This run uses the ASAP7 PDK with modified .lib files. The gates' delay, capacitance and power values were changed, so the results differ from those of the original ASAP7. The other PDK files (.lef, .gds, wire RC) are unchanged.

`src/rtl/ssd_pkg.sv`:
```
// Shared constants and helpers for the seven-segment display blocks.
// lz_mask flags digits that belong to the run of leading zeros (digit 0 is never flagged).
package ssd_pkg;

   localparam int MAX_DIGITS      = 8;
   localparam int DEF_REFRESH_DIV = 50000;
   localparam int DEF_GUARD       = 2;

   function automatic logic [MAX_DIGITS-1:0] lz_mask(
      input logic [4*MAX_DIGITS-1:0] disp,
      input int                      n_digits
   );
      logic [MAX_DIGITS-1:0] lz;
      logic                  zero_above;
      lz         = {MAX_DIGITS{1'b0}};
      zero_above = 1'b1;
      for (int i = MAX_DIGITS - 1; i >= 0; i--) begin
         if (i < n_digits) begin
            zero_above = zero_above & (disp[4*i +: 4] == 4'h0);
            lz[i]      = (i > 0) & zero_above;
         end else begin
            lz[i] = 1'b0;
         end
      end
      return lz;
   endfunction

endpackage

```
`src/rtl/ssd_refresh_tick.sv`:
```
// Slot timer: counts 0..REFRESH_DIV-1 and flags the last cycle of each digit slot.
// guard_done looks one cycle ahead so the registered enables light exactly when div_cnt reaches GUARD.
module ssd_refresh_tick #(
   parameter int REFRESH_DIV = 50000,
   parameter int GUARD       = 2
) (
   input  logic clk,
   input  logic rst,
   output logic tick,
   output logic guard_done
);

   localparam int CNT_W = (REFRESH_DIV > 2) ? $clog2(REFRESH_DIV) : 1;
   localparam logic [CNT_W-1:0] LAST_CNT = CNT_W'(REFRESH_DIV - 1);
   localparam logic [CNT_W-1:0] GUARD_W  = CNT_W'(GUARD);

   logic [CNT_W-1:0] div_cnt;
   logic [CNT_W-1:0] cnt_next;

   // Next count and the look-ahead guard flag
   always_comb begin
      tick       = (div_cnt == LAST_CNT);
      cnt_next   = tick ? {CNT_W{1'b0}} : (div_cnt + CNT_W'(1));
      guard_done = (cnt_next >= GUARD_W);
   end

   // Slot counter register
   always_ff @(posedge clk) begin
      if (rst) begin
         div_cnt <= {CNT_W{1'b0}};
      end else begin
         div_cnt <= cnt_next;
      end
   end

endmodule

```
`src/rtl/ssd_scan_ctrl.sv`:
```
// Time-multiplexed N-digit seven-segment scanner feeding hex2ssd.
// Double-buffered value (shadow -> disp at frame boundary), blanking and guard-interval enables.
module ssd_scan_ctrl
   import ssd_pkg::*;
#(
   parameter int N_DIGITS      = 4,
   parameter int REFRESH_DIV   = DEF_REFRESH_DIV,
   parameter int GUARD         = DEF_GUARD,
   parameter int AN_ACTIVE_LOW = 1,
   parameter int LZ_BLANK      = 1
) (
   input  logic                  clk,
   input  logic                  rst,
   input  logic                  load,
   input  logic [4*N_DIGITS-1:0] value,
   input  logic [N_DIGITS-1:0]   blank_mask,
   output logic [3:0]            hex,
   output logic [N_DIGITS-1:0]   dig_en,
   output logic                  pending,
   output logic                  frame_done
);

   localparam int IDX_W = (N_DIGITS > 2) ? $clog2(N_DIGITS) : 1;
   localparam logic [IDX_W-1:0]    LAST_IDX = IDX_W'(N_DIGITS - 1);
   localparam logic [N_DIGITS-1:0] EN_OFF   = (AN_ACTIVE_LOW != 0) ? {N_DIGITS{1'b1}}
                                                                    : {N_DIGITS{1'b0}};

   logic                    tick;
   logic                    guard_done;
   logic                    boundary;
   logic [IDX_W-1:0]        idx;
   logic [IDX_W-1:0]        idx_next;
   logic [4*N_DIGITS-1:0]   shadow;
   logic [4*N_DIGITS-1:0]   shadow_next;
   logic [4*N_DIGITS-1:0]   disp;
   logic [4*N_DIGITS-1:0]   disp_next;
   logic                    pending_next;
   logic [4*MAX_DIGITS-1:0] disp_ext;
   logic [MAX_DIGITS-1:0]   lz_full;
   logic [N_DIGITS-1:0]     lz_dark;
   logic [N_DIGITS-1:0]     lit;
   logic [N_DIGITS-1:0]     en_hi;
   logic [N_DIGITS-1:0]     dig_en_next;
   logic [3:0]              hex_next;
   logic                    sel;

   ssd_refresh_tick #(
      .REFRESH_DIV (REFRESH_DIV),
      .GUARD       (GUARD)
   ) u_tick (
      .clk        (clk),
      .rst        (rst),
      .tick       (tick),
      .guard_done (guard_done)
   );

   // Next-state logic; outputs are computed from the post-edge idx/disp so they register in step
   always_comb begin
      boundary     = tick && (idx == LAST_IDX);
      idx_next     = tick ? (boundary ? {IDX_W{1'b0}} : (idx + IDX_W'(1))) : idx;
      disp_next    = (boundary && pending) ? shadow : disp;
      shadow_next  = load ? value : shadow;
      pending_next = load ? 1'b1 : (boundary ? 1'b0 : pending);

      disp_ext                   = {(4*MAX_DIGITS){1'b0}};
      disp_ext[4*N_DIGITS-1:0]   = disp_next;
      lz_full                    = lz_mask(disp_ext, N_DIGITS);
      lz_dark                    = (LZ_BLANK != 0) ? lz_full[N_DIGITS-1:0] : {N_DIGITS{1'b0}};
      lit                        = ~blank_mask & ~lz_dark;

      hex_next = 4'h0;
      en_hi    = {N_DIGITS{1'b0}};
      sel      = 1'b0;
      for (int i = 0; i < N_DIGITS; i++) begin
         sel      = (idx_next == IDX_W'(i));
         hex_next = sel ? disp_next[4*i +: 4] : hex_next;
         en_hi[i] = sel & guard_done & lit[i];
      end
      dig_en_next = (AN_ACTIVE_LOW != 0) ? ~en_hi : en_hi;
   end

   // State and output registers
   always_ff @(posedge clk) begin
      if (rst) begin
         idx        <= {IDX_W{1'b0}};
         shadow     <= {(4*N_DIGITS){1'b0}};
         disp       <= {(4*N_DIGITS){1'b0}};
         pending    <= 1'b0;
         frame_done <= 1'b0;
         hex        <= 4'h0;
         dig_en     <= EN_OFF;
      end else begin
         idx        <= idx_next;
         shadow     <= shadow_next;
         disp       <= disp_next;
         pending    <= pending_next;
         frame_done <= boundary;
         hex        <= hex_next;
         dig_en     <= dig_en_next;
      end
   end

endmodule
```
`config.mk`:
```
export PLATFORM = asap7
export DESIGN_NAME = ssd_scan_ctrl
export DESIGN_NICKNAME = d
export VERILOG_FILES = /design/src/rtl/ssd_pkg.sv /design/src/rtl/ssd_refresh_tick.sv /design/src/rtl/ssd_scan_ctrl.sv
export SDC_FILE = /design/constraint.sdc
export NUM_CORES = 1
export LEC_CHECK = 0
export BUFFER_PORTS_ARGS = -buffer_cell BUFx4_ASAP7_75t_R
export CAP_MARGIN = 10
export CELL_PAD_IN_SITES_DETAIL_PLACEMENT = 1
export CELL_PAD_IN_SITES_GLOBAL_PLACEMENT = 2
export CORE_MARGIN = 2
export CORE_UTILIZATION = 29
export CORNER = TC
export CTS_BUF_LIST = BUFx8_ASAP7_75t_R
export CTS_CLUSTER_DIAMETER = 25
export CTS_CLUSTER_SIZE = 40
export DETAILED_ROUTE_END_ITERATION = 10
export PLACE_DENSITY = 0.63
export SYNTH_ARGS = -nofsm -noshare
export SYNTH_HDL_FRONTEND = slang
export SYNTH_SLANG_ARGS = --single-unit
export TC_NLDM_LIB_FILES = /design/modified/asap7sc7p5t_AO_RVT_TT_nldm_211120.lib /design/modified/asap7sc7p5t_INVBUF_RVT_TT_nldm_220122.lib /design/modified/asap7sc7p5t_OA_RVT_TT_nldm_211120.lib /design/modified/asap7sc7p5t_SIMPLE_RVT_TT_nldm_211120.lib /design/modified/asap7sc7p5t_SEQ_RVT_TT_nldm_220123.lib
```
`constraint.sdc`:
```
# times in ps, capacitances in fF
create_clock -name clk -period 460 [get_ports clk]
set_input_delay 92 -clock clk [delete_from_list [all_inputs] [get_ports clk]]
set_output_delay 92 -clock clk [all_outputs]
set_load 0.5 [all_outputs]
```
`asap7_excerpts/config.mk`:
```
# Some lines of asap7/config.mk
# A value set with ?= is a default, which the design's own settings replace.
export DONT_USE_CELLS          = *x1p*_ASAP7* *xp*_ASAP7*
export DONT_USE_CELLS          += SDF* ICG*
export IO_PLACER_H             ?= M4
export IO_PLACER_V             ?= M5
export PLACE_DENSITY ?= 0.60
export MIN_ROUTING_LAYER       ?= M2
export MIN_CLK_ROUTING_LAYER   ?= M4
export MAX_ROUTING_LAYER       ?= M7
```
`asap7_excerpts/tech.lef`:
```
# Some lines of asap7/lef/asap7_tech_1x_201209.lef
LAYER M1
  TYPE ROUTING ;
  DIRECTION VERTICAL ;
  PITCH 0.036 ;
  WIDTH 0.018 ;
END M1
LAYER M2
  TYPE ROUTING ;
  DIRECTION HORIZONTAL ;
  WIDTH 0.018 ;
  PITCH 0.045 0.036 ;
END M2
LAYER M3
  TYPE ROUTING ;
  DIRECTION VERTICAL ;
  PITCH 0.036 ;
  WIDTH 0.018 ;
END M3
LAYER M4
  TYPE ROUTING ;
  DIRECTION HORIZONTAL ;
  PITCH 0.048 ;
  WIDTH 0.024 ;
END M4
LAYER M5
  TYPE ROUTING ;
  DIRECTION VERTICAL ;
  PITCH 0.048 ;
  WIDTH 0.024 ;
END M5
LAYER M6
  TYPE ROUTING ;
  DIRECTION HORIZONTAL ;
  PITCH 0.064 ;
  WIDTH 0.032 ;
END M6
LAYER M7
  TYPE ROUTING ;
  DIRECTION VERTICAL ;
  PITCH 0.064 ;
  WIDTH 0.032 ;
  TYPE ROUTING ;
  DIRECTION VERTICAL ;
END M7
# Some lines of asap7/lef/asap7sc7p5t_28_R_1x_220121a.lef
SITE asap7sc7p5t
  CLASS CORE ;
  SIZE 0.054 BY 0.270 ;
END asap7sc7p5t
```
`asap7_excerpts/setRC.tcl`:
```
# Some lines of asap7/setRC.tcl
# Resistance in kohm and capacitance in fF, per um of wire. Final timing uses extracted values instead.
set_layer_rc -layer M2 -resistance 4.62311E-02 -capacitance 1.84542E-01
set_layer_rc -layer M3 -resistance 3.63251E-02 -capacitance 1.53955E-01
set_layer_rc -layer M4 -resistance 2.03083E-02 -capacitance 1.89434E-01
set_layer_rc -layer M5 -resistance 1.93005E-02 -capacitance 1.71593E-01
set_layer_rc -layer M6 -resistance 1.18619E-02 -capacitance 1.76146E-01
set_layer_rc -layer M7 -resistance 1.25311E-02 -capacitance 1.47030E-01
set_wire_rc -signal -resistance 3.23151E-02 -capacitance 1.73323E-01
set_wire_rc -clock -resistance 5.13971E-02 -capacitance 1.44549E-01
```
`asap7_excerpts/modified/cells.lib`:
```
/* modified .lib: these are not the original PDK's values */
/* Excerpt of the modified library that the flow read. It holds, for a selection of cell families,
   the type with the most instances after synthesis of run 1. Some cells of the worst setup path
   after layout of run 1 are included. Delay tables are given for some arcs of that path, cut to the
   rows and columns near its slews and loads. Of an arc's conditions, only those that set its delay
   on the path are kept. The other tables are samples, cut to their first index points. All files
   have the units and conditions of the first. Everything else is left out. */
/* /design/modified/asap7sc7p5t_AO_RVT_TT_nldm_211120.lib (modified) */
library (asap7sc7p5t_AO_RVT_TT_nldm_211120) {
  delay_model : table_lookup;
  capacitive_load_unit (1,ff);
  leakage_power_unit : "1pW";
  time_unit : "1ps";
  voltage_unit : "1V";
  nom_voltage : 0.7;
  lu_table_template (delay_template_7x7_x1) {
    variable_1 : input_net_transition;
    variable_2 : total_output_net_capacitance;
  }
  cell (AO21x1_ASAP7_75t_R) {
    area : 0.08748;
    leakage_power () {
      value : 180.786;
    }
    pin (Y) {
      direction : output;
      function : "(A1 * A2) + (B)";
    }
    pin (A1) {
      direction : input;
      capacitance : 0.572706;
      rise_capacitance : 0.572706;
      fall_capacitance : 0.563903;
    }
    pin (A2) {
      direction : input;
      capacitance : 0.587121;
      rise_capacitance : 0.587121;
      fall_capacitance : 0.586698;
    }
    pin (B) {
      direction : input;
      capacitance : 0.587859;
      rise_capacitance : 0.581445;
      fall_capacitance : 0.587859;
    }
  }
  cell (AO32x1_ASAP7_75t_R) {
    area : 0.11664;
    pin (Y) {
      direction : output;
      function : "(A1 * A2 * A3) + (B1 * B2)";
      timing () {
        related_pin : "A1";
        timing_sense : positive_unate;
        timing_type : combinational;
        when : "(A2 * A3 * B1 * !B2)";
        cell_rise (delay_template_7x7_x1) {
          index_1 ("20, 40, 80");
          index_2 ("0.72, 1.44, 2.88");
          values ( \
            "31.8364, 36.2999, 44.0246", \
            "37.9014, 42.451, 50.245", \
            "46.0522, 50.6275, 58.5553" \
          );
        }
      }
    }
    pin (A1) {
      direction : input;
      capacitance : 0.517471;
      rise_capacitance : 0.513466;
      fall_capacitance : 0.517471;
    }
    pin (A2) {
      direction : input;
      capacitance : 0.429378;
      rise_capacitance : 0.429378;
      fall_capacitance : 0.425577;
    }
    pin (A3) {
      direction : input;
      capacitance : 0.479287;
      rise_capacitance : 0.479287;
      fall_capacitance : 0.474883;
    }
    pin (B1) {
      direction : input;
      capacitance : 0.456343;
      rise_capacitance : 0.456343;
      fall_capacitance : 0.456328;
    }
    pin (B2) {
      direction : input;
      capacitance : 0.413167;
      rise_capacitance : 0.413167;
      fall_capacitance : 0.407338;
    }
  }
}
/* /design/modified/asap7sc7p5t_INVBUF_RVT_TT_nldm_220122.lib (modified) */
library (asap7sc7p5t_INVBUF_RVT_TT_nldm_211120) {
  lu_table_template (delay_template_7x7_x1) {
    variable_1 : input_net_transition;
    variable_2 : total_output_net_capacitance;
  }
  cell (BUFx2_ASAP7_75t_R) {
    area : 0.0729;
    leakage_power () {
      value : 246.931;
    }
    pin (Y) {
      direction : output;
      function : "A";
    }
    pin (A) {
      direction : input;
      capacitance : 0.646478;
      rise_capacitance : 0.646478;
      fall_capacitance : 0.646418;
    }
  }
  cell (BUFx3_ASAP7_75t_R) {
    area : 0.08748;
    pin (Y) {
      direction : output;
      function : "A";
      timing () {
        related_pin : "A";
        timing_sense : positive_unate;
        timing_type : combinational;
        cell_fall (delay_template_7x7_x1) {
          index_1 ("20, 40, 80");
          index_2 ("2.88, 5.76, 11.52");
          values ( \
            "26.4177, 30.4904, 37.5789", \
            "33.3078, 37.5155, 44.8157", \
            "42.8453, 47.2985, 54.8484" \
          );
        }
      }
    }
    pin (A) {
      direction : input;
      capacitance : 0.761804;
      rise_capacitance : 0.761804;
      fall_capacitance : 0.761775;
    }
  }
  cell (INVx1_ASAP7_75t_R) {
    area : 0.04374;
    leakage_power () {
      value : 120.223;
    }
    pin (Y) {
      direction : output;
      function : "!A";
      timing () {
        related_pin : "A";
        timing_sense : negative_unate;
        timing_type : combinational;
        cell_rise (delay_template_7x7_x1) {
          index_1 ("5, 10, 20");
          index_2 ("0.72, 1.44, 2.88");
          values ( \
            "8.15044, 11.6127, 18.3791", \
            "10.2652, 13.7068, 20.4292", \
            "13.68, 18.0169, 24.9742" \
          );
        }
      }
    }
    pin (A) {
      direction : input;
      capacitance : 0.737714;
      rise_capacitance : 0.737714;
      fall_capacitance : 0.73738;
    }
  }
}
/* /design/modified/asap7sc7p5t_OA_RVT_TT_nldm_211120.lib (modified) */
library (asap7sc7p5t_OA_RVT_TT_nldm_211120) {
  lu_table_template (delay_template_7x7_x1) {
    variable_1 : input_net_transition;
    variable_2 : total_output_net_capacitance;
  }
  power_lut_template (power_template_7x7_x1) {
    variable_1 : input_transition_time;
    variable_2 : total_output_net_capacitance;
  }
  cell (OA211x2_ASAP7_75t_R) {
    area : 0.11664;
    leakage_power () {
      value : 193.304;
    }
    pin (Y) {
      direction : output;
      function : "(A1 * B * C) + (A2 * B * C)";
      internal_power () {
        related_pin : "C";
        when : "(!A1 * A2 * B)";
        rise_power (power_template_7x7_x1) {
          index_1 ("5, 10");
          index_2 ("1.44, 2.88");
          values ( \
            "0.204345, 0.211057", \
            "0.202205, 0.209068" \
          );
        }
      }
    }
    pin (A1) {
      direction : input;
      capacitance : 0.580829;
      rise_capacitance : 0.574916;
      fall_capacitance : 0.580829;
    }
    pin (A2) {
      direction : input;
      capacitance : 0.615121;
      rise_capacitance : 0.614815;
      fall_capacitance : 0.615121;
    }
    pin (B) {
      direction : input;
      capacitance : 0.468636;
      rise_capacitance : 0.468636;
      fall_capacitance : 0.461183;
    }
    pin (C) {
      direction : input;
      capacitance : 0.4813;
      rise_capacitance : 0.4813;
      fall_capacitance : 0.471069;
    }
  }
  cell (OA21x2_ASAP7_75t_R) {
    area : 0.10206;
    pin (Y) {
      direction : output;
      function : "(A1 * B) + (A2 * B)";
      timing () {
        related_pin : "A1";
        timing_sense : positive_unate;
        timing_type : combinational;
        cell_rise (delay_template_7x7_x1) {
          index_1 ("10, 20");
          index_2 ("1.44, 2.88");
          values ( \
            "29.0916, 33.8327", \
            "33.3501, 38.0193" \
          );
        }
      }
    }
    pin (A1) {
      direction : input;
      capacitance : 0.660074;
      rise_capacitance : 0.651103;
      fall_capacitance : 0.660074;
    }
    pin (A2) {
      direction : input;
      capacitance : 0.69602;
      rise_capacitance : 0.69487;
      fall_capacitance : 0.69602;
    }
    pin (B) {
      direction : input;
      capacitance : 0.681458;
      rise_capacitance : 0.681458;
      fall_capacitance : 0.672482;
    }
  }
}
/* /design/modified/asap7sc7p5t_SIMPLE_RVT_TT_nldm_211120.lib (modified) */
library (asap7sc7p5t_SIMPLE_RVT_TT_nldm_211120) {
  lu_table_template (delay_template_7x7_x1) {
    variable_1 : input_net_transition;
    variable_2 : total_output_net_capacitance;
  }
  power_lut_template (power_template_7x7_x1) {
    variable_1 : input_transition_time;
    variable_2 : total_output_net_capacitance;
  }
  cell (AND3x1_ASAP7_75t_R) {
    area : 0.08748;
    leakage_power () {
      value : 171.292;
    }
    pin (Y) {
      direction : output;
      function : "(A * B * C)";
      timing () {
        related_pin : "A";
        timing_sense : positive_unate;
        timing_type : combinational;
        cell_rise (delay_template_7x7_x1) {
          index_1 ("5, 10");
          index_2 ("0.72, 1.44, 2.88");
          values ( \
            "17.0845, 20.0348, 25.0803", \
            "18.0952, 21.0824, 26.0699" \
          );
        }
      }
    }
    pin (A) {
      direction : input;
      capacitance : 0.589755;
      rise_capacitance : 0.589102;
      fall_capacitance : 0.589755;
    }
    pin (B) {
      direction : input;
      capacitance : 0.553015;
      rise_capacitance : 0.553015;
      fall_capacitance : 0.541101;
    }
    pin (C) {
      direction : input;
      capacitance : 0.55229;
      rise_capacitance : 0.55229;
      fall_capacitance : 0.539277;
    }
  }
  cell (NAND2x1_ASAP7_75t_R) {
    area : 0.08748;
    leakage_power () {
      value : 115.869;
    }
    pin (Y) {
      direction : output;
      function : "(!A) + (!B)";
      timing () {
        related_pin : "B";
        timing_sense : negative_unate;
        timing_type : combinational;
        cell_rise (delay_template_7x7_x1) {
          index_1 ("10, 20, 40");
          index_2 ("0.72, 1.44, 2.88");
          values ( \
            "15.0398, 19.4895, 28.1826", \
            "19.6964, 24.8343, 33.5242", \
            "26.3083, 33.3182, 44.2316" \
          );
        }
      }
      internal_power () {
        related_pin : "B";
        rise_power (power_template_7x7_x1) {
          index_1 ("5, 10");
          index_2 ("0.72, 1.44, 2.88");
          values ( \
            "0.211346, 0.219753, 0.226562", \
            "0.203031, 0.209618, 0.217237" \
          );
        }
      }
    }
    pin (A) {
      direction : input;
      capacitance : 1.01989;
      rise_capacitance : 1.01989;
      fall_capacitance : 0.98259;
    }
    pin (B) {
      direction : input;
      capacitance : 1.02004;
      rise_capacitance : 1.01851;
      fall_capacitance : 1.02004;
    }
  }
  cell (NOR3x1_ASAP7_75t_R) {
    area : 0.16038;
    leakage_power () {
      value : 195.804;
    }
    pin (Y) {
      direction : output;
      function : "(!A * !B * !C)";
      timing () {
        related_pin : "A";
        timing_sense : negative_unate;
        timing_type : combinational;
        cell_rise (delay_template_7x7_x1) {
          index_1 ("5, 10, 20");
          index_2 ("0.72, 1.44, 2.88");
          values ( \
            "7.42231, 9.84239, 14.5433", \
            "8.51318, 11.0004, 15.6664", \
            "10.4546, 13.3149, 18.0008" \
          );
        }
      }
    }
    pin (A) {
      direction : input;
      capacitance : 1.40795;
      rise_capacitance : 1.40795;
      fall_capacitance : 1.40465;
    }
    pin (B) {
      direction : input;
      capacitance : 1.36768;
      rise_capacitance : 1.31286;
      fall_capacitance : 1.36768;
    }
    pin (C) {
      direction : input;
      capacitance : 1.32166;
      rise_capacitance : 1.26105;
      fall_capacitance : 1.32166;
    }
  }
  cell (OR4x1_ASAP7_75t_R) {
    area : 0.10206;
    leakage_power () {
      value : 143.9;
    }
    pin (Y) {
      direction : output;
      function : "(A) + (B) + (C) + (D)";
    }
    pin (A) {
      direction : input;
      capacitance : 0.500787;
      rise_capacitance : 0.500787;
      fall_capacitance : 0.497698;
    }
    pin (B) {
      direction : input;
      capacitance : 0.463558;
      rise_capacitance : 0.454502;
      fall_capacitance : 0.463558;
    }
    pin (C) {
      direction : input;
      capacitance : 0.460133;
      rise_capacitance : 0.451104;
      fall_capacitance : 0.460133;
    }
    pin (D) {
      direction : input;
      capacitance : 0.476475;
      rise_capacitance : 0.466025;
      fall_capacitance : 0.476475;
    }
  }
  cell (OR5x1_ASAP7_75t_R) {
    area : 0.11664;
    pin (Y) {
      direction : output;
      function : "(A) + (B) + (C) + (D) + (E)";
      timing () {
        related_pin : "E";
        timing_sense : positive_unate;
        timing_type : combinational;
        cell_fall (delay_template_7x7_x1) {
          index_1 ("20, 40");
          index_2 ("0.72, 1.44");
          values ( \
            "51.8038, 56.6468", \
            "55.2606, 60.1182" \
          );
        }
      }
    }
    pin (A) {
      direction : input;
      capacitance : 0.433995;
      rise_capacitance : 0.433995;
      fall_capacitance : 0.432849;
    }
    pin (B) {
      direction : input;
      capacitance : 0.39452;
      rise_capacitance : 0.384851;
      fall_capacitance : 0.39452;
    }
    pin (C) {
      direction : input;
      capacitance : 0.393125;
      rise_capacitance : 0.383179;
      fall_capacitance : 0.393125;
    }
    pin (D) {
      direction : input;
      capacitance : 0.393654;
      rise_capacitance : 0.383914;
      fall_capacitance : 0.393654;
    }
    pin (E) {
      direction : input;
      capacitance : 0.424993;
      rise_capacitance : 0.414548;
      fall_capacitance : 0.424993;
    }
  }
  cell (XNOR2x2_ASAP7_75t_R) {
    area : 0.16038;
    leakage_power () {
      value : 428.132;
    }
    pin (Y) {
      direction : output;
      function : "(A * B) + (!A * !B)";
      timing () {
        related_pin : "A";
        timing_sense : positive_unate;
        timing_type : combinational;
        when : "B";
        cell_rise (delay_template_7x7_x1) {
          index_1 ("5, 10, 20");
          index_2 ("1.44, 2.88");
          values ( \
            "21.8972, 25.5927", \
            "23.0518, 26.7467", \
            "25.2998, 28.9825" \
          );
        }
      }
    }
    pin (A) {
      direction : input;
      capacitance : 0.904569;
      rise_capacitance : 0.900605;
      fall_capacitance : 0.904569;
    }
    pin (B) {
      direction : input;
      capacitance : 0.874524;
      rise_capacitance : 0.874524;
      fall_capacitance : 0.777266;
    }
  }
}
/* /design/modified/asap7sc7p5t_SEQ_RVT_TT_nldm_220123.lib (modified) */
library (asap7sc7p5t_SEQ_RVT_TT_nldm_220123) {
  lu_table_template (delay_template_7x7) {
    variable_1 : input_net_transition;
    variable_2 : total_output_net_capacitance;
  }
  power_lut_template (passive_power_template_7x1) {
    variable_1 : input_transition_time;
  }
  cell (DFFHQNx1_ASAP7_75t_R) {
    area : 0.2916;
    leakage_power () {
      value : 558.261;
    }
    pin (QN) {
      direction : output;
      function : "IQN";
      timing () {
        related_pin : "CLK";
        timing_sense : non_unate;
        timing_type : rising_edge;
        cell_fall (delay_template_7x7) {
          index_1 ("10, 20, 40");
          index_2 ("0.72, 1.44, 2.88, 5.76");
          values ( \
            "62.2186, 69.1238, 80.1017, 96.5049", \
            "66.5368, 73.444, 84.4197, 100.827", \
            "73.9785, 80.8749, 91.8484, 108.258" \
          );
        }
      }
    }
    pin (CLK) {
      direction : input;
      capacitance : 0.427262;
      rise_capacitance : 0.42702;
      fall_capacitance : 0.427262;
      internal_power () {
        when : "(!D * !QN)";
        fall_power (passive_power_template_7x1) {
          index_1 ("5, 10");
          values ( \
            "0.447593, 0.444916" \
          );
        }
      }
    }
    pin (D) {
      direction : input;
      capacitance : 0.50294;
      rise_capacitance : 0.50294;
      fall_capacitance : 0.500135;
    }
    ff (IQN,IQNN) {
      clocked_on : "CLK";
      next_state : "!D";
    }
  }
}
```
(results with the modified .lib)
Word-level counts from Yosys, hierarchy flattened
Cells that the tools add are included.
{ "op_classes": {"muxes": 10, "n_lt_le_gt_ge": 1, "eq_ne": 5, "bitwise_logic": 14, "n_reduce_logical": 7, "n_addsub": 2} }
{ "op_table": {"columns": ["op", "n"], "rows": [
  ["$mux 16", 2],
  ["$add 16x1->16 const B", 1],
  ["$eq 16x16->1 const B", 1],
  ["$ge 16x2->1 const B", 1],
  ["$mux 4", 4],
  ["$logic_not 4->1", 3],
  ["$not 4->4", 3],
  ["$and 1x1->1", 10],
  ["$eq 2x2->1 const B", 3],
  ["$and 4x4->4", 1],
  ["$mux 2", 2],
  ["$add 2x1->2 const B", 1],
  ["$eq 2x1->1 const B", 1],
  ["$logic_and 1x1->1", 2],
  ["$logic_not 2->1", 1],
  ["$mux 1", 2],
  ["$reduce_bool 2->1", 1]
]} }
{ "word_totals": {"out_inout_bits": 10, "input_bits": 23, "word_cells": 47, "register_bits": 60} }

Logic depth before layout (Yosys ltp)
Gate-level depths: netlist of run 1.
{ "depth": {"ltp_word": 11, "mapped_depth": 10, "mapped_depth_nobuf": 7} }

Cells and area by module
A second synthesis of run 1 with hierarchy kept.
{ "unflattened": {"cells_unflattened": 290, "area_unflattened_um2": 38.972} }
{ "by_module_without_submodules": {"columns": ["mod", "instances", "cells_per_inst", "area_per_inst_um2", "seq_area_each_um2"], "rows": [
  ["ssd_scan_ctrl", 1, 201, 27.133, 12.830],
  ["ssd_refresh_tick", 1, 89, 11.839, 4.666]
]} }

Worst setup path after synthesis of run 1
OpenSTA, ideal clock, no wires.
{ "synth_path": {"kind": "reg-to-reg", "start": "reg u_tick.div_cnt[0]", "end": "reg hex[3]", "slack_ps": 32.5, "t_arrival_ps": 400.9, "stages_incl_launch_ff": 9, "path_buffers": 2, "setup_time_ps": 26.7, "required_ps": 433.3, "synth_period_minus_slack_ps": 427.5, "path_cell_list": "DFFHQNx1 OR4x1 OR5x1 OR4x1 BUFx3 BUFx2 NAND2x1 AO32x1 OA21x2"} }
{ "synth_between": {"elab_chain_len": 9, "elab_cells_between_ends": 14, "cone_classes": "eq/ne (4); mux (7); reduce/logical (3)"} }
{ "synth_lines": {"columns": ["element", "line_no", "text"], "rows": [
  ["from (decl)", "ssd_refresh_tick.sv:17", "logic [CNT_W-1:0] div_cnt;"],
  ["from (signal assigned)", "ssd_refresh_tick.sv:30", "div_cnt <= {CNT_W{1'b0}};"],
  ["from (signal assigned)", "ssd_refresh_tick.sv:32", "div_cnt <= cnt_next;"],
  ["$eq 16x16->1 *", "ssd_refresh_tick.sv:22", "tick = (div_cnt == LAST_CNT);"],
  ["$logic_and 1x1->1", "ssd_scan_ctrl.sv:59", "boundary = tick && (idx == LAST_IDX);"],
  ["$mux 2 (2 in series)", "ssd_scan_ctrl.sv:60", "idx_next = tick ? (boundary ? {IDX_W{1'b0}} : (idx + IDX_W'(1))) : idx;"],
  ["$logic_not 2->1", "ssd_scan_ctrl.sv:75", "sel = (idx_next == IDX_W'(i));"],
  ["$mux 4 (3 in series)", "ssd_scan_ctrl.sv:76", "hex_next = sel ? disp_next[4*i +: 4] : hex_next;"],
  ["$mux 4 *", "ssd_scan_ctrl.sv:76", null],
  ["to (signal assigned)", "ssd_scan_ctrl.sv:98", "hex <= hex_next;"],
  ["to (decl)", "ssd_scan_ctrl.sv:17", "output logic [3:0] hex,"]
]} }
Mark *: on every way between the ends. The rest lies on a longest branch, timed or not.
A chain may end at the register's enable or synchronous reset.

Final worst setup path of run 1
{ "layout_path": {"start": "reg u_tick.div_cnt[3]", "end": "reg hex[2]"} }
Same word-level chain as after synthesis.

Cells and area after synthesis of run 1, for the excerpt's cell types
{ "synth_cells_by_type": {"columns": ["cell_type", "n", "total_area_um2"], "rows": [
  ["DFFHQNx1", 60, 17.496],
  ["NAND2x1", 41, 3.587],
  ["INVx1", 38, 1.662],
  ["OA211x2", 29, 3.383],
  ["AND3x1", 17, 1.487],
  ["BUFx2", 17, 1.239],
  ["OR4x1", 12, 1.225],
  ["XNOR2x2", 8, 1.283],
  ["AO21x1", 8, 0.700],
  ["OA21x2", 7, 0.714],
  ["NOR3x1", 4, 0.642],
  ["AO32x1", 4, 0.467],
  ["OR5x1", 3, 0.350],
  ["BUFx3", 2, 0.175],
  ["other types (12)", 57, 6.051],
  ["all cells", 307, 40.460]
]} }

Slew, load and delay along the final worst setup path of run 1
Loads are pin plus wire capacitance. Wire resistance can move a delay away from a plain table lookup.
{ "layout_path_start": {"kind": "reg-to-reg", "launch_clk_at_ps": 58.9} }
{ "layout_path_arcs": {"columns": ["cell_type", "arc", "edges", "input_wire_delay_ps", "in_slew_ps", "fanout", "load_fF", "cell_delay_ps"], "rows": [
  ["DFFHQNx1", "CLK to QN", "rise to fall", 0.0, 13.7, 2, 1.48, 71.0],
  ["OR4x1", "D to Y", "fall to fall", 0.1, 33.2, 2, 1.70, 50.2],
  ["OR5x1", "E to Y", "fall to fall", 0.3, 23.0, 2, 1.11, 54.9],
  ["OR4x1", "C to Y", "fall to fall", 0.1, 21.2, 9, 7.05, 69.2],
  ["BUFx3", "A to Y", "fall to fall", 1.6, 63.3, 11, 10.60, 48.7],
  ["NAND2x1", "B to Y", "fall to rise", 0.6, 34.6, 2, 1.32, 29.9],
  ["AO32x1", "A1 to Y", "rise to rise", 0.1, 34.8, 1, 0.97, 37.8],
  ["OA21x2", "A1 to Y", "rise to rise", 0.1, 19.7, 1, 0.57, 30.4]
]} }
{ "layout_capture": {"t_arrival_ps": 454.0, "required_ps": 504.4, "slack_ps": 50.4} }

(results with the modified .lib)
==> flow_metrics.py, run 1 <==
metrics = {
    "pwr": {
        "power_leakage_nw": 86.2,
        "switching_share_pct": 26.6,
        "worst_ir_drop_vdd_mv": 1.25,
        "clkPwrFrac_pct": 43.4,
        "comb_power_share_pct": 8.1,
        "internal_power_mw": 0.193,
        "power_per_cell_area_nw_per_um2": 5500,
        "seqPwrFrac_pct": 48.5,
        "total_switching_power_mw": 0.0701,
    },
    "detailed_routing": {
        "route.detailed.vias_per_inst": 6.44,
        "firstDrtPassIters": 2,
        "detail_route.wirelength_um": 835,
        "detailed_route_via_count": 2797,
        "m4_length_um": 57,
        "routed_m2_length_um": 427,
        "route.detailed.drc": 0,
        "route.detailed.wl_per_inst_um": 1.92,
        "route.m3.wl_um": 325,
        "drt.antenna.violating_nets": 0,
        "drt_first_iter_violations": 45,
    },
    "die": {
        "initial_utilization_pct": 29.7,
        "floorplan.core_area_um2": 136,
        "die_w_um": 15.8,
        "rows": 43,
        "io_pins": 33,
        "floorplan.die_area_um2": 250,
        "dieHeight_um": 15.8,
    },
    "sta": {
        "rsz_0062_raised_after_global_routing": "no",
        "final-setup-viol-count": 0,
        "period_minus_slack_ps": 410,
        "maxClockFrequency_mhz": 2440,
        "timing.final.max_slew_violations": 0,
        "timing_worst_slew_pin_value_ps": 111,
        "final_min_period_over_clock_period_pct": 89.1,
        "totalNegativeSetupSlack_ps": 0,
        "report.final.hold_viol_count": 0,
        "slew-limit-headroom_pct": 65.4,
        "timing.clock.skew_ps": 2.71,
    },
    "yosys": {
        "gate_count_after_technology_mapping": 307,
        "synth-seq-cells": 60,
        "synth_fa_ha_area_share_pct": 0,
        "yosysWarningCount": 1,
        "post_synth_num_cell_types": 26,
        "synth-compound-area-share_pct": 16.5,
        "post_synthesis_xor_xnor_area_fraction_pct": 4.79,
        "post-synth-top-count-cell": "DFFHQNx1",
        "synth_area_per_cell_um2": 0.132,
        "synth_comb_area_leader": "simple AND/OR/NAND/NOR gates",
        "syn-cell-area_um2": 40.5,
        "netlist.top_cell.by_area": "DFFHQNx1",
        "yosys.area_share.simple_pct": 27.8,
        "yosys.area.top_type_share_pct": 43.2,
        "synth.top_cells.by_count": "60 x DFFHQNx1, 41 x NAND2x1, 38 x INVx1",
        "synth-async-reset-ratio_pct": 0,
        "syn_nets": 330,
        "sequential_share_of_the_synthesized_area_pct": 43.2,
        "largest_cells_by_area_after_synthesis": "DFFHQNx1 43%, NAND2x1 8.9%, OA211x2 8.4%",
        "ys_dominant_reg_cell": "DFFHQNx1",
    },
    "critical_path": {
        "critical_path_required_ps": 504,
        "crit_path_frequent_cell": "OR4x1",
        "cp_num_buf_inv": 1,
        "cpLargestDelayFamily": "simple AND/OR/NAND/NOR gates",
        "cp-end-kind": "flip-flop",
        "cp_max_fo": 11,
        "critical_path_depth": 7,
        "crit_slowest_cell": "DFFHQNx1",
        "type_of_the_worst_setup_path": "reg -> reg",
        "critPathLaunchType": "flip-flop",
        "crit_path_dat_ps": 454,
        "crit_path_max_incr_delay_ps": 71,
        "reg2reg_depth": 7,
        "crit_chain": "OR4x1 > OR5x1 > OR4x1 > BUFx3 > NAND2x1 > AO32x1 > OA21x2",
    },
    "clock_tree": {
        "clk_pin_slew_worst_paths_ps": 15,
        "clock_sinks": 60,
        "cts.htree.levels": 3,
        "cts_hold_buffers": 0,
        "clockBufferDepth": 2,
        "post_cts.resized_instances": 0,
        "root_buffer": "BUFx8",
        "tritoncts": "done",
        "clk-insertion-delay-late_ps": 60,
        "cts.repair_timing.setup_buffer_count": 0,
        "tritoncts.num_buffers": 9,
    },
    "final_layout": {
        "finalNetCount": 367,
        "post_layout_nonfiller_instances": 434,
        "num_antenna_cells": 0,
        "layout-drive-gt1-share_pct": 35.6,
        "area_growth_syn_to_layout_pct": 18.5,
    },
    "outcome": {
        "status": "completed",
    },
    "place": {
        "io_buffers": 32,
        "hpwl_um": 635,
        "gp_routability_congestion": 0.539,
        "dp_cells": 419,
    },
    "flow_run": {
        "cap_violations": 0,
    },
    "grt": {
        "grt.total_usage_pct": 4.24,
        "total_grt_overflow": 0,
        "grt_pass1_wl_um": 1330,
        "largest_net_degree_at_the_start_of_global_routing": 43,
        "grt_pass1_vias": 2580,
    },
    "worst_hold_path": {
        "worstHoldPathType": "in -> reg",
        "hold_path_depth": 2,
    },
}
==> state kept, by name (all words and copies together), names as in the netlist <==
| name | cells |
|---|---|
| dig_en | 4 |
| hex | 4 |
| pending | 1 |
| shadow | 16 |
| u_tick.div_cnt | 16 |
| idx | 2 |
| disp | 16 |
| frame_done | 1 |
==> cells by family (layout without fill, tap and decap cells) <==
family | count (synthesis) | after routing
XOR/XNOR | 12 | 12
AND/OR/NAND/NOR | 119 | 119
flip-flops | 60 | 60
buffers and inverters | 57 | 98
AO/OA/AOI/OAI | 59 | 59
==> metal layers <==
metal / vias up / share of wire, % / global-route usage (%)
M2: 1546 / 51 / 11.0
M4: 20 / 6.8 / 1.81
M3: 99 / 39 / 6.34
M6: 0 / 0 / 0
M5: 0 / 3.0 / 1.87
M1: 1132 / - / -
M7: - / 0 / 0
==> worst register-to-register path: cells and delay by family (launching register included) <==
kind | cells | stage delay [ps]
compound gates | 2 | 69
flops | 1 | 71
buf+inv | 1 | 50
simple gates | 4 | 205
==> through the flow <==
step	cell area, um^2	power [mW]	setup WS (ps)	utilization [%]	hold slack, ps
6_report	47.9	0.263	50.4	35.2	58.0
2_1_floorplan	40.5	0.146	32.5	-	81.2
5_1_grt	47.9	0.273	35.4	35.2	55.7
4_1_cts	47.9	0.266	50.3	35.2	56.3
3_5_place_dp	46.0	0.153	45.5	33.8	84.6
3_3_place_gp	46.0	0.153	49.7	33.8	84.7
==> worst paths after layout <==
| kind | start | endpoint | slack (ps) |
|---|---|---|---|
| max | u_tick.div_cnt[3]$_SDFF_PP0_ | hex[2]$_SDFF_PP0_ | 50 |
| min | rst | u_tick.div_cnt[9]$_SDFF_PP0_ | 58 |
| max reg2reg | u_tick.div_cnt[3]$_SDFF_PP0_ | hex[2]$_SDFF_PP0_ | 50 |
| min reg2reg | disp[2]$_SDFF_PP0_ | disp[2]$_SDFF_PP0_ | 86 |
==> power by group through the flow <==
stage | logic [mW] | registers, mW | clock network, mW
global placement | 0.0215 | 0.131 | 0
CTS | 0.0217 | 0.128 | 0.117
global route | 0.0227 | 0.128 | 0.123
detailed placement | 0.0217 | 0.132 | 0
floorplan | 0.0138 | 0.132 | 0
finish | 0.0214 | 0.128 | 0.114
==> placed cells by master, fill, tap and decap left out, types with 8 or more instances in the layout <==
| cell type | synthesis | final |
|---|---|---|
| NAND2x1 | 41 | 41 |
| OR4x1 | 12 | 12 |
| BUFx8 | 0 | 9 |
| DFFHQNx1 | 60 | 60 |
| INVx1 | 38 | 39 |
| AO21x1 | 8 | 8 |
| OA211x2 | 29 | 29 |
| XNOR2x2 | 8 | 8 |
| BUFx3 | 2 | 12 |
| AND2x2 | 14 | 14 |
| AND3x1 | 17 | 17 |
| OR3x1 | 9 | 9 |
| BUFx4 | 0 | 32 |
==> area by class of cell <==
cell class	count	area (um^2)
multi-input cells	190	19.9
clock buffers	9	1.57
flip-flops and latches	60	17.5
fillers	778	88.1
inverters	38	1.66
clock inverters	6	0.335
well taps	86	2.51
repair buffers	45	4.46
Note: power is estimated with default switching activity, not from simulation.
==> run 2: changes to the inputs <==
==> constraint.sdc (replaced) <==
# times in ps, capacitances in fF
create_clock -name clk -period 410 [get_ports clk]
set_input_delay 82 -clock clk [delete_from_list [all_inputs] [get_ports clk]]
set_output_delay 82 -clock clk [all_outputs]
set_load 0.5 [all_outputs]
(results with the modified .lib)
==> flow_metrics.py, run 2 (synthesized netlist as in run 1, its figures left out) <==
metrics = {
    "critical_path": {
        "cpLargestDelayFamily": "simple AND/OR/NAND/NOR gates",
        "crit_path_dat_ps": 449,
        "rr_startpoint": "u_tick.div_cnt[0]$_SDFF_PP0_",
        "cp-end-kind": "flip-flop",
        "cp_num_buf_inv": 1,
        "crit_path_frequent_cell": "OR4x1",
        "cp_max_fo": 10,
        "critPathLaunchType": "flip-flop",
        "critPathCapture": "dig_en[1]$_SDFF_PP1_",
        "crit_path_max_incr_delay_ps": 79,
        "timing.reg2reg.setup_slack_ps": 13,
        "type_of_the_worst_setup_path": "reg -> reg",
        "critical_path_depth": 8,
        "reg2reg_depth": 8,
        "crit_chain": "OR4x1 > BUFx3 > OR3x1 > OR4x1 > XNOR2x1 > AO21x1 > AO31x2 > OR5x1",
        "critical_path.startpoint": "u_tick.div_cnt[0]$_SDFF_PP0_",
        "crit-reg2reg-capture": "dig_en[1]$_SDFF_PP1_",
        "crit_slowest_cell": "DFFHQNx2",
        "critical_path_required_ps": 462,
    },
    "clock_tree": {
        "clk_pin_slew_worst_paths_ps": 15,
        "cts.htree.levels": 3,
        "post_cts.resized_instances": 0,
        "tritoncts": "done",
        "clockBufferDepth": 2,
        "tritoncts.num_buffers": 9,
        "cts.repair_timing.setup_buffer_count": 0,
        "root_buffer": "BUFx8",
        "clk-insertion-delay-late_ps": 59,
        "clock_sinks": 60,
        "cts_hold_buffers": 0,
    },
    "final_layout": {
        "area_growth_syn_to_layout_pct": 20.7,
        "mostFrequentLayoutCell": "DFFHQNx1",
        "final_core_utilization_pct": 35.9,
        "fin_area_um2": 48.8,
        "layout-drive-gt1-share_pct": 37.4,
        "post_layout_nonfiller_instances": 444,
        "finalNetCount": 377,
        "num_antenna_cells": 0,
        "largestRegisters": "disp: 16 flops, shadow: 16 flops, u_tick.div_cnt: 16 flops",
        "layout_common_cells": "59 x DFFHQNx1, 41 x NAND2x1, 40 x INVx1",
        "fillerInstances": 780,
    },
    "grt": {
        "grt.total_usage_pct": 4.39,
        "grt_pass1_wl_um": 1370,
        "total_grt_overflow": 0,
        "largest_net_degree_at_the_start_of_global_routing": 39,
        "grt_pass1_vias": 2642,
    },
    "die": {
        "die_w_um": 15.8,
        "io_pins": 33,
        "rows": 43,
        "floorplan.core_area_um2": 136,
        "initial_utilization_pct": 29.7,
        "floorplan.die_area_um2": 250,
        "dieHeight_um": 15.8,
    },
    "sta": {
        "timing.final.max_slew_violations": 0,
        "timing.clock.skew_ps": 2.82,
        "report.final.hold_viol_count": 0,
        "period_minus_slack_ps": 397,
        "final_min_period_over_clock_period_pct": 96.8,
        "rsz_0062_raised_after_global_routing": "no",
        "totalNegativeSetupSlack_ps": 0,
        "final-setup-viol-count": 0,
        "timing_worst_slew_pin_value_ps": 108,
        "maxClockFrequency_mhz": 2520,
        "postLayoutSetupSlackWorst_ps": 13.1,
        "slew-limit-headroom_pct": 66.2,
    },
    "detailed_routing": {
        "detailed_route_via_count": 2729,
        "firstDrtPassIters": 3,
        "routed_m2_length_um": 432,
        "drt.antenna.violating_nets": 0,
        "drt_first_iter_violations": 27,
        "route.detailed.drc": 0,
        "route.m3.wl_um": 336,
        "route.detailed.vias_per_inst": 6.15,
        "route.top_layer_used": "M5",
        "route.detailed.wl_per_inst_um": 1.93,
        "m4_length_um": 64,
        "detail_route.wirelength_um": 857,
    },
    "place": {
        "placement.cell_area_um2": 46.9,
        "hpwl_um": 656,
        "io_buffers": 32,
        "gp_routability_congestion": 0.547,
        "dp_cells": 429,
        "setup_slack_after_placement_ps": 15.6,
    },
    "pwr": {
        "power_leakage_nw": 90.1,
        "power_per_cell_area_nw_per_um2": 6070,
        "worst_ir_drop_vdd_mv": 1.53,
    },
    "flow_run": {
        "cap_violations": 0,
    },
    "outcome": {
        "status": "completed",
    },
    "worst_hold_path": {
        "worstHoldPathType": "in -> reg",
    },
}
-- run 2: changes by cell type in the layout (fill, tap and decap cells not counted) --
cell,delta
INVx2,-2
INVx1,+1
INVx3,+1
BUFx3,+10
DFFHQNx1,-1
DFFHQNx2,+1
-- run 2: final cells by class --
type	count	area (um^2)	area share, %
Clock inverter	6	0.335	0.687
Timing Repair Buffer	55	5.34	10.9
Sequential cell	60	17.5	35.9
Multi-Input combinational cell	190	19.9	40.7
Inverter	38	1.66	3.41
Tap cell	86	2.51	5.14
Clock buffer	9	1.57	3.23
-- run 2: stage by stage --
stage	total power, mW	hold slack, ps
detailed placement	0.172	85.0
global placement	0.172	85.8
finish	0.296	47.0
global route	0.308	45.6
CTS	0.300	45.5
floorplan	0.163	81.2
-- run 2: worst min path at each step --
stage / endpoint / slack, ps / start / depth (start not counted)
2_1_floorplan: disp[8]$_SDFF_PP0_ / 81 / disp[8]$_SDFF_PP0_ / 2
3_3_place_gp: disp[10]$_SDFF_PP0_ / 86 / disp[10]$_SDFF_PP0_ / 2
3_5_place_dp: disp[9]$_SDFF_PP0_ / 85 / disp[9]$_SDFF_PP0_ / 2
4_1_cts: u_tick.div_cnt[13]$_SDFF_PP0_ / 46 / rst / 2
5_1_grt: u_tick.div_cnt[13]$_SDFF_PP0_ / 46 / rst / 2
6_report: u_tick.div_cnt[13]$_SDFF_PP0_ / 47 / rst / 2
-- run 2: where the power goes --
part           internal [mW]  leakage [nW]  switching (mW)
Sequential             0.139          32.4         0.00408
Combinational         0.0135          53.2          0.0105
Clock                 0.0644          4.55          0.0643
-- run 2: worst reg2reg max path, delay by kind of cell (launching register included) --
family	cells	stage delay, ps
buffers and inverters	1	33
and+or+nand+nor	4	190
AOI/OAI and AO/OA	2	60
xor gates and xnor gates	1	27
DFF	1	79
-- run 2: metal layers --
metal / vias up / GRT usage, %
M1: 1153 / -
M2: 1478 / 10.8
M3: 73 / 6.87
M7: - / 0
M4: 25 / 2.19
M5: 0 / 1.95
M6: 0 / 0
==> run 3: changes to the inputs <==
--- a/config.mk
+++ b/config.mk
@@ -16,6 +16,7 @@
 export CTS_CLUSTER_DIAMETER = 25
 export CTS_CLUSTER_SIZE = 40
 export DETAILED_ROUTE_END_ITERATION = 10
+export GPL_TIMING_DRIVEN = 0
 export PLACE_DENSITY = 0.63
 export SYNTH_ARGS = -nofsm -noshare
 export SYNTH_HDL_FRONTEND = slang
(results with the modified .lib)
==> flow_metrics.py, run 3 (synthesized netlist as in run 1, its figures left out) <==
metrics = {
    "sta": {
        "timing.clock.skew_ps": 2.76,
        "rsz_0062_raised_after_global_routing": "yes",
        "report.final.hold_viol_count": 0,
        "slew-limit-headroom_pct": 70.9,
        "period_minus_slack_ps": 401,
        "postLayoutSetupSlackWorst_ps": 9.17,
        "final-setup-viol-count": 0,
        "final_min_period_over_clock_period_pct": 97.8,
        "totalNegativeSetupSlack_ps": 0,
        "timing_worst_slew_pin_value_ps": 93.2,
        "maxClockFrequency_mhz": 2490,
        "timing.final.max_slew_violations": 0,
    },
    "detailed_routing": {
        "route.detailed.wl_per_inst_um": 1.98,
        "firstDrtPassIters": 3,
        "m4_length_um": 63,
        "route.detailed.drc": 0,
        "drt.antenna.violating_nets": 0,
        "detail_route.wirelength_um": 898,
        "route.m3.wl_um": 362,
        "detailed_route_via_count": 2829,
        "drt_first_iter_violations": 64,
        "route.detailed.vias_per_inst": 6.25,
        "routed_m2_length_um": 448,
    },
    "clock_tree": {
        "clock_sinks": 60,
        "cts.htree.levels": 3,
        "cts_hold_buffers": 0,
        "root_buffer": "BUFx8",
        "clk-insertion-delay-late_ps": 59,
        "clk_pin_slew_worst_paths_ps": 14,
        "tritoncts.num_buffers": 9,
        "clockBufferDepth": 2,
        "tritoncts": "done",
    },
    "die": {
        "die_w_um": 15.8,
        "io_pins": 33,
        "floorplan.die_area_um2": 250,
        "initial_utilization_pct": 29.7,
        "floorplan.core_area_um2": 136,
        "rows": 43,
        "dieHeight_um": 15.8,
    },
    "final_layout": {
        "largestRegisters": "disp: 16 flops, shadow: 16 flops, u_tick.div_cnt: 16 flops",
        "finalNetCount": 387,
        "mostFrequentLayoutCell": "DFFHQNx1",
        "num_antenna_cells": 0,
        "layout_common_cells": "58 x DFFHQNx1, 41 x INVx1, 41 x NAND2x1",
        "final_core_utilization_pct": 36.4,
        "layout-drive-gt1-share_pct": 39.5,
        "area_growth_syn_to_layout_pct": 22.3,
    },
    "critical_path": {
        "type_of_the_worst_setup_path": "reg -> reg",
        "crit_path_dat_ps": 445,
        "crit-reg2reg-capture": "hex[2]$_SDFF_PP0_",
        "cp_max_fo": 10,
        "rr_startpoint": "u_tick.div_cnt[1]$_SDFF_PP0_",
        "critical_path_required_ps": 454,
        "crit_chain": "OR4x1 > OR5x1 > OR4x1 > BUFx6f > BUFx3 > NAND2x1 > AO32x1 > OA21x2",
        "critPathLaunchType": "flip-flop",
        "timing.reg2reg.setup_slack_ps": 9,
        "cpLargestDelayFamily": "simple AND/OR/NAND/NOR gates",
        "cp_num_buf_inv": 2,
        "crit_path_max_incr_delay_ps": 80,
        "crit_slowest_cell": "DFFHQNx2",
        "cp-end-kind": "flip-flop",
        "crit_path_frequent_cell": "OR4x1",
        "reg2reg_depth": 8,
    },
    "pwr": {
        "worst_ir_drop_vdd_mv": 1.31,
        "power_leakage_nw": 92.0,
        "internal_power_mw": 0.216,
        "power_per_cell_area_nw_per_um2": 5920,
        "comb_power_share_pct": 8.5,
        "seqPwrFrac_pct": 49.0,
        "clkPwrFrac_pct": 42.5,
        "total_switching_power_mw": 0.0765,
        "switching_share_pct": 26.1,
    },
    "grt": {
        "total_grt_overflow": 0,
        "grt_pass1_wl_um": 1420,
        "grt_pass1_vias": 2739,
        "largest_net_degree_at_the_start_of_global_routing": 11,
        "grt.total_usage_pct": 4.60,
    },
    "outcome": {
        "status": "completed",
    },
    "worst_hold_path": {
        "holdPathEnd": "u_tick.div_cnt[9]$_SDFF_PP0_",
        "worstHoldPathType": "in -> reg",
        "hold_path_depth": 2,
        "timing.hold.worst.start": "rst",
    },
    "place": {
        "gp_routability_congestion": 0.538,
        "setup_slack_after_placement_ps": -36.1,
        "io_buffers": 31,
        "hpwl_um": 671,
    },
    "flow_run": {
        "cap_violations": 0,
    },
}
run 3: layout make-up:
cell class,count,area [um^2]
clock buffer,9,1.57
sequential,60,17.5
clock inverter,5,0.248
timing repair buffer,47,4.62
tap,86,2.51
fill,803,86.6
multi-input combinational,190,19.9
buffer,18,1.41
inverter,38,1.66
run 3: power by group through the flow:
stage	logic, mW	clock network, mW	registers (mW)
after floorplan	0.0155	0	0.148
after global placement	0.0229	0	0.149
after detailed placement	0.0230	0	0.149
after CTS	0.0252	0.128	0.144
after global routing	0.0264	0.134	0.144
final	0.0248	0.125	0.144
run 3: layer usage:
layer  up-vias  track usage [%]  share of wire [%]
M7           -                0                  0
M6           0                0                  0
M5           0             1.85                2.6
M4          19             1.97                7.0
M3          84             7.36                 40
M2        1554             11.6                 50
M1        1172                -                  -
run 3: how the worst max path moves through the flow:
stage	start	cells after the start	slack [ps]	end
finish	u_tick.div_cnt[1]$_SDFF_PP0_	8	9	hex[2]$_SDFF_PP0_
global route	u_tick.div_cnt[1]$_SDFF_PP0_	8	-3	hex[3]$_SDFF_PP0_
CTS	u_tick.div_cnt[1]$_SDFF_PP0_	8	1	hex[2]$_SDFF_PP0_
detailed placement	u_tick.div_cnt[0]$_SDFF_PP0_	9	-36	dig_en[1]$_SDFF_PP1_
global placement	u_tick.div_cnt[0]$_SDFF_PP0_	9	-37	dig_en[1]$_SDFF_PP1_
floorplan	u_tick.div_cnt[0]$_SDFF_PP0_	9	-11	dig_en[1]$_SDFF_PP1_
run 3: repair_timing:
action	CTS	global route
pin swaps	7	0
resized for setup	2	2
setup endpoints to repair	8	4
setup buffers	16	0
run 3: through the flow:
step | std cells | power, mW | cell area (um^2) | hold WS (ps)
6_report | 453 | 0.293 | 49.5 | 50.9
5_1_grt | 453 | 0.304 | 49.5 | 51.3
4_1_cts | 453 | 0.297 | 49.4 | 49.8
3_5_place_dp | 424 | 0.172 | 46.2 | 84.9
3_3_place_gp | 424 | 0.172 | 46.2 | 83.7
2_1_floorplan | 307 | 0.163 | 40.5 | 81.2
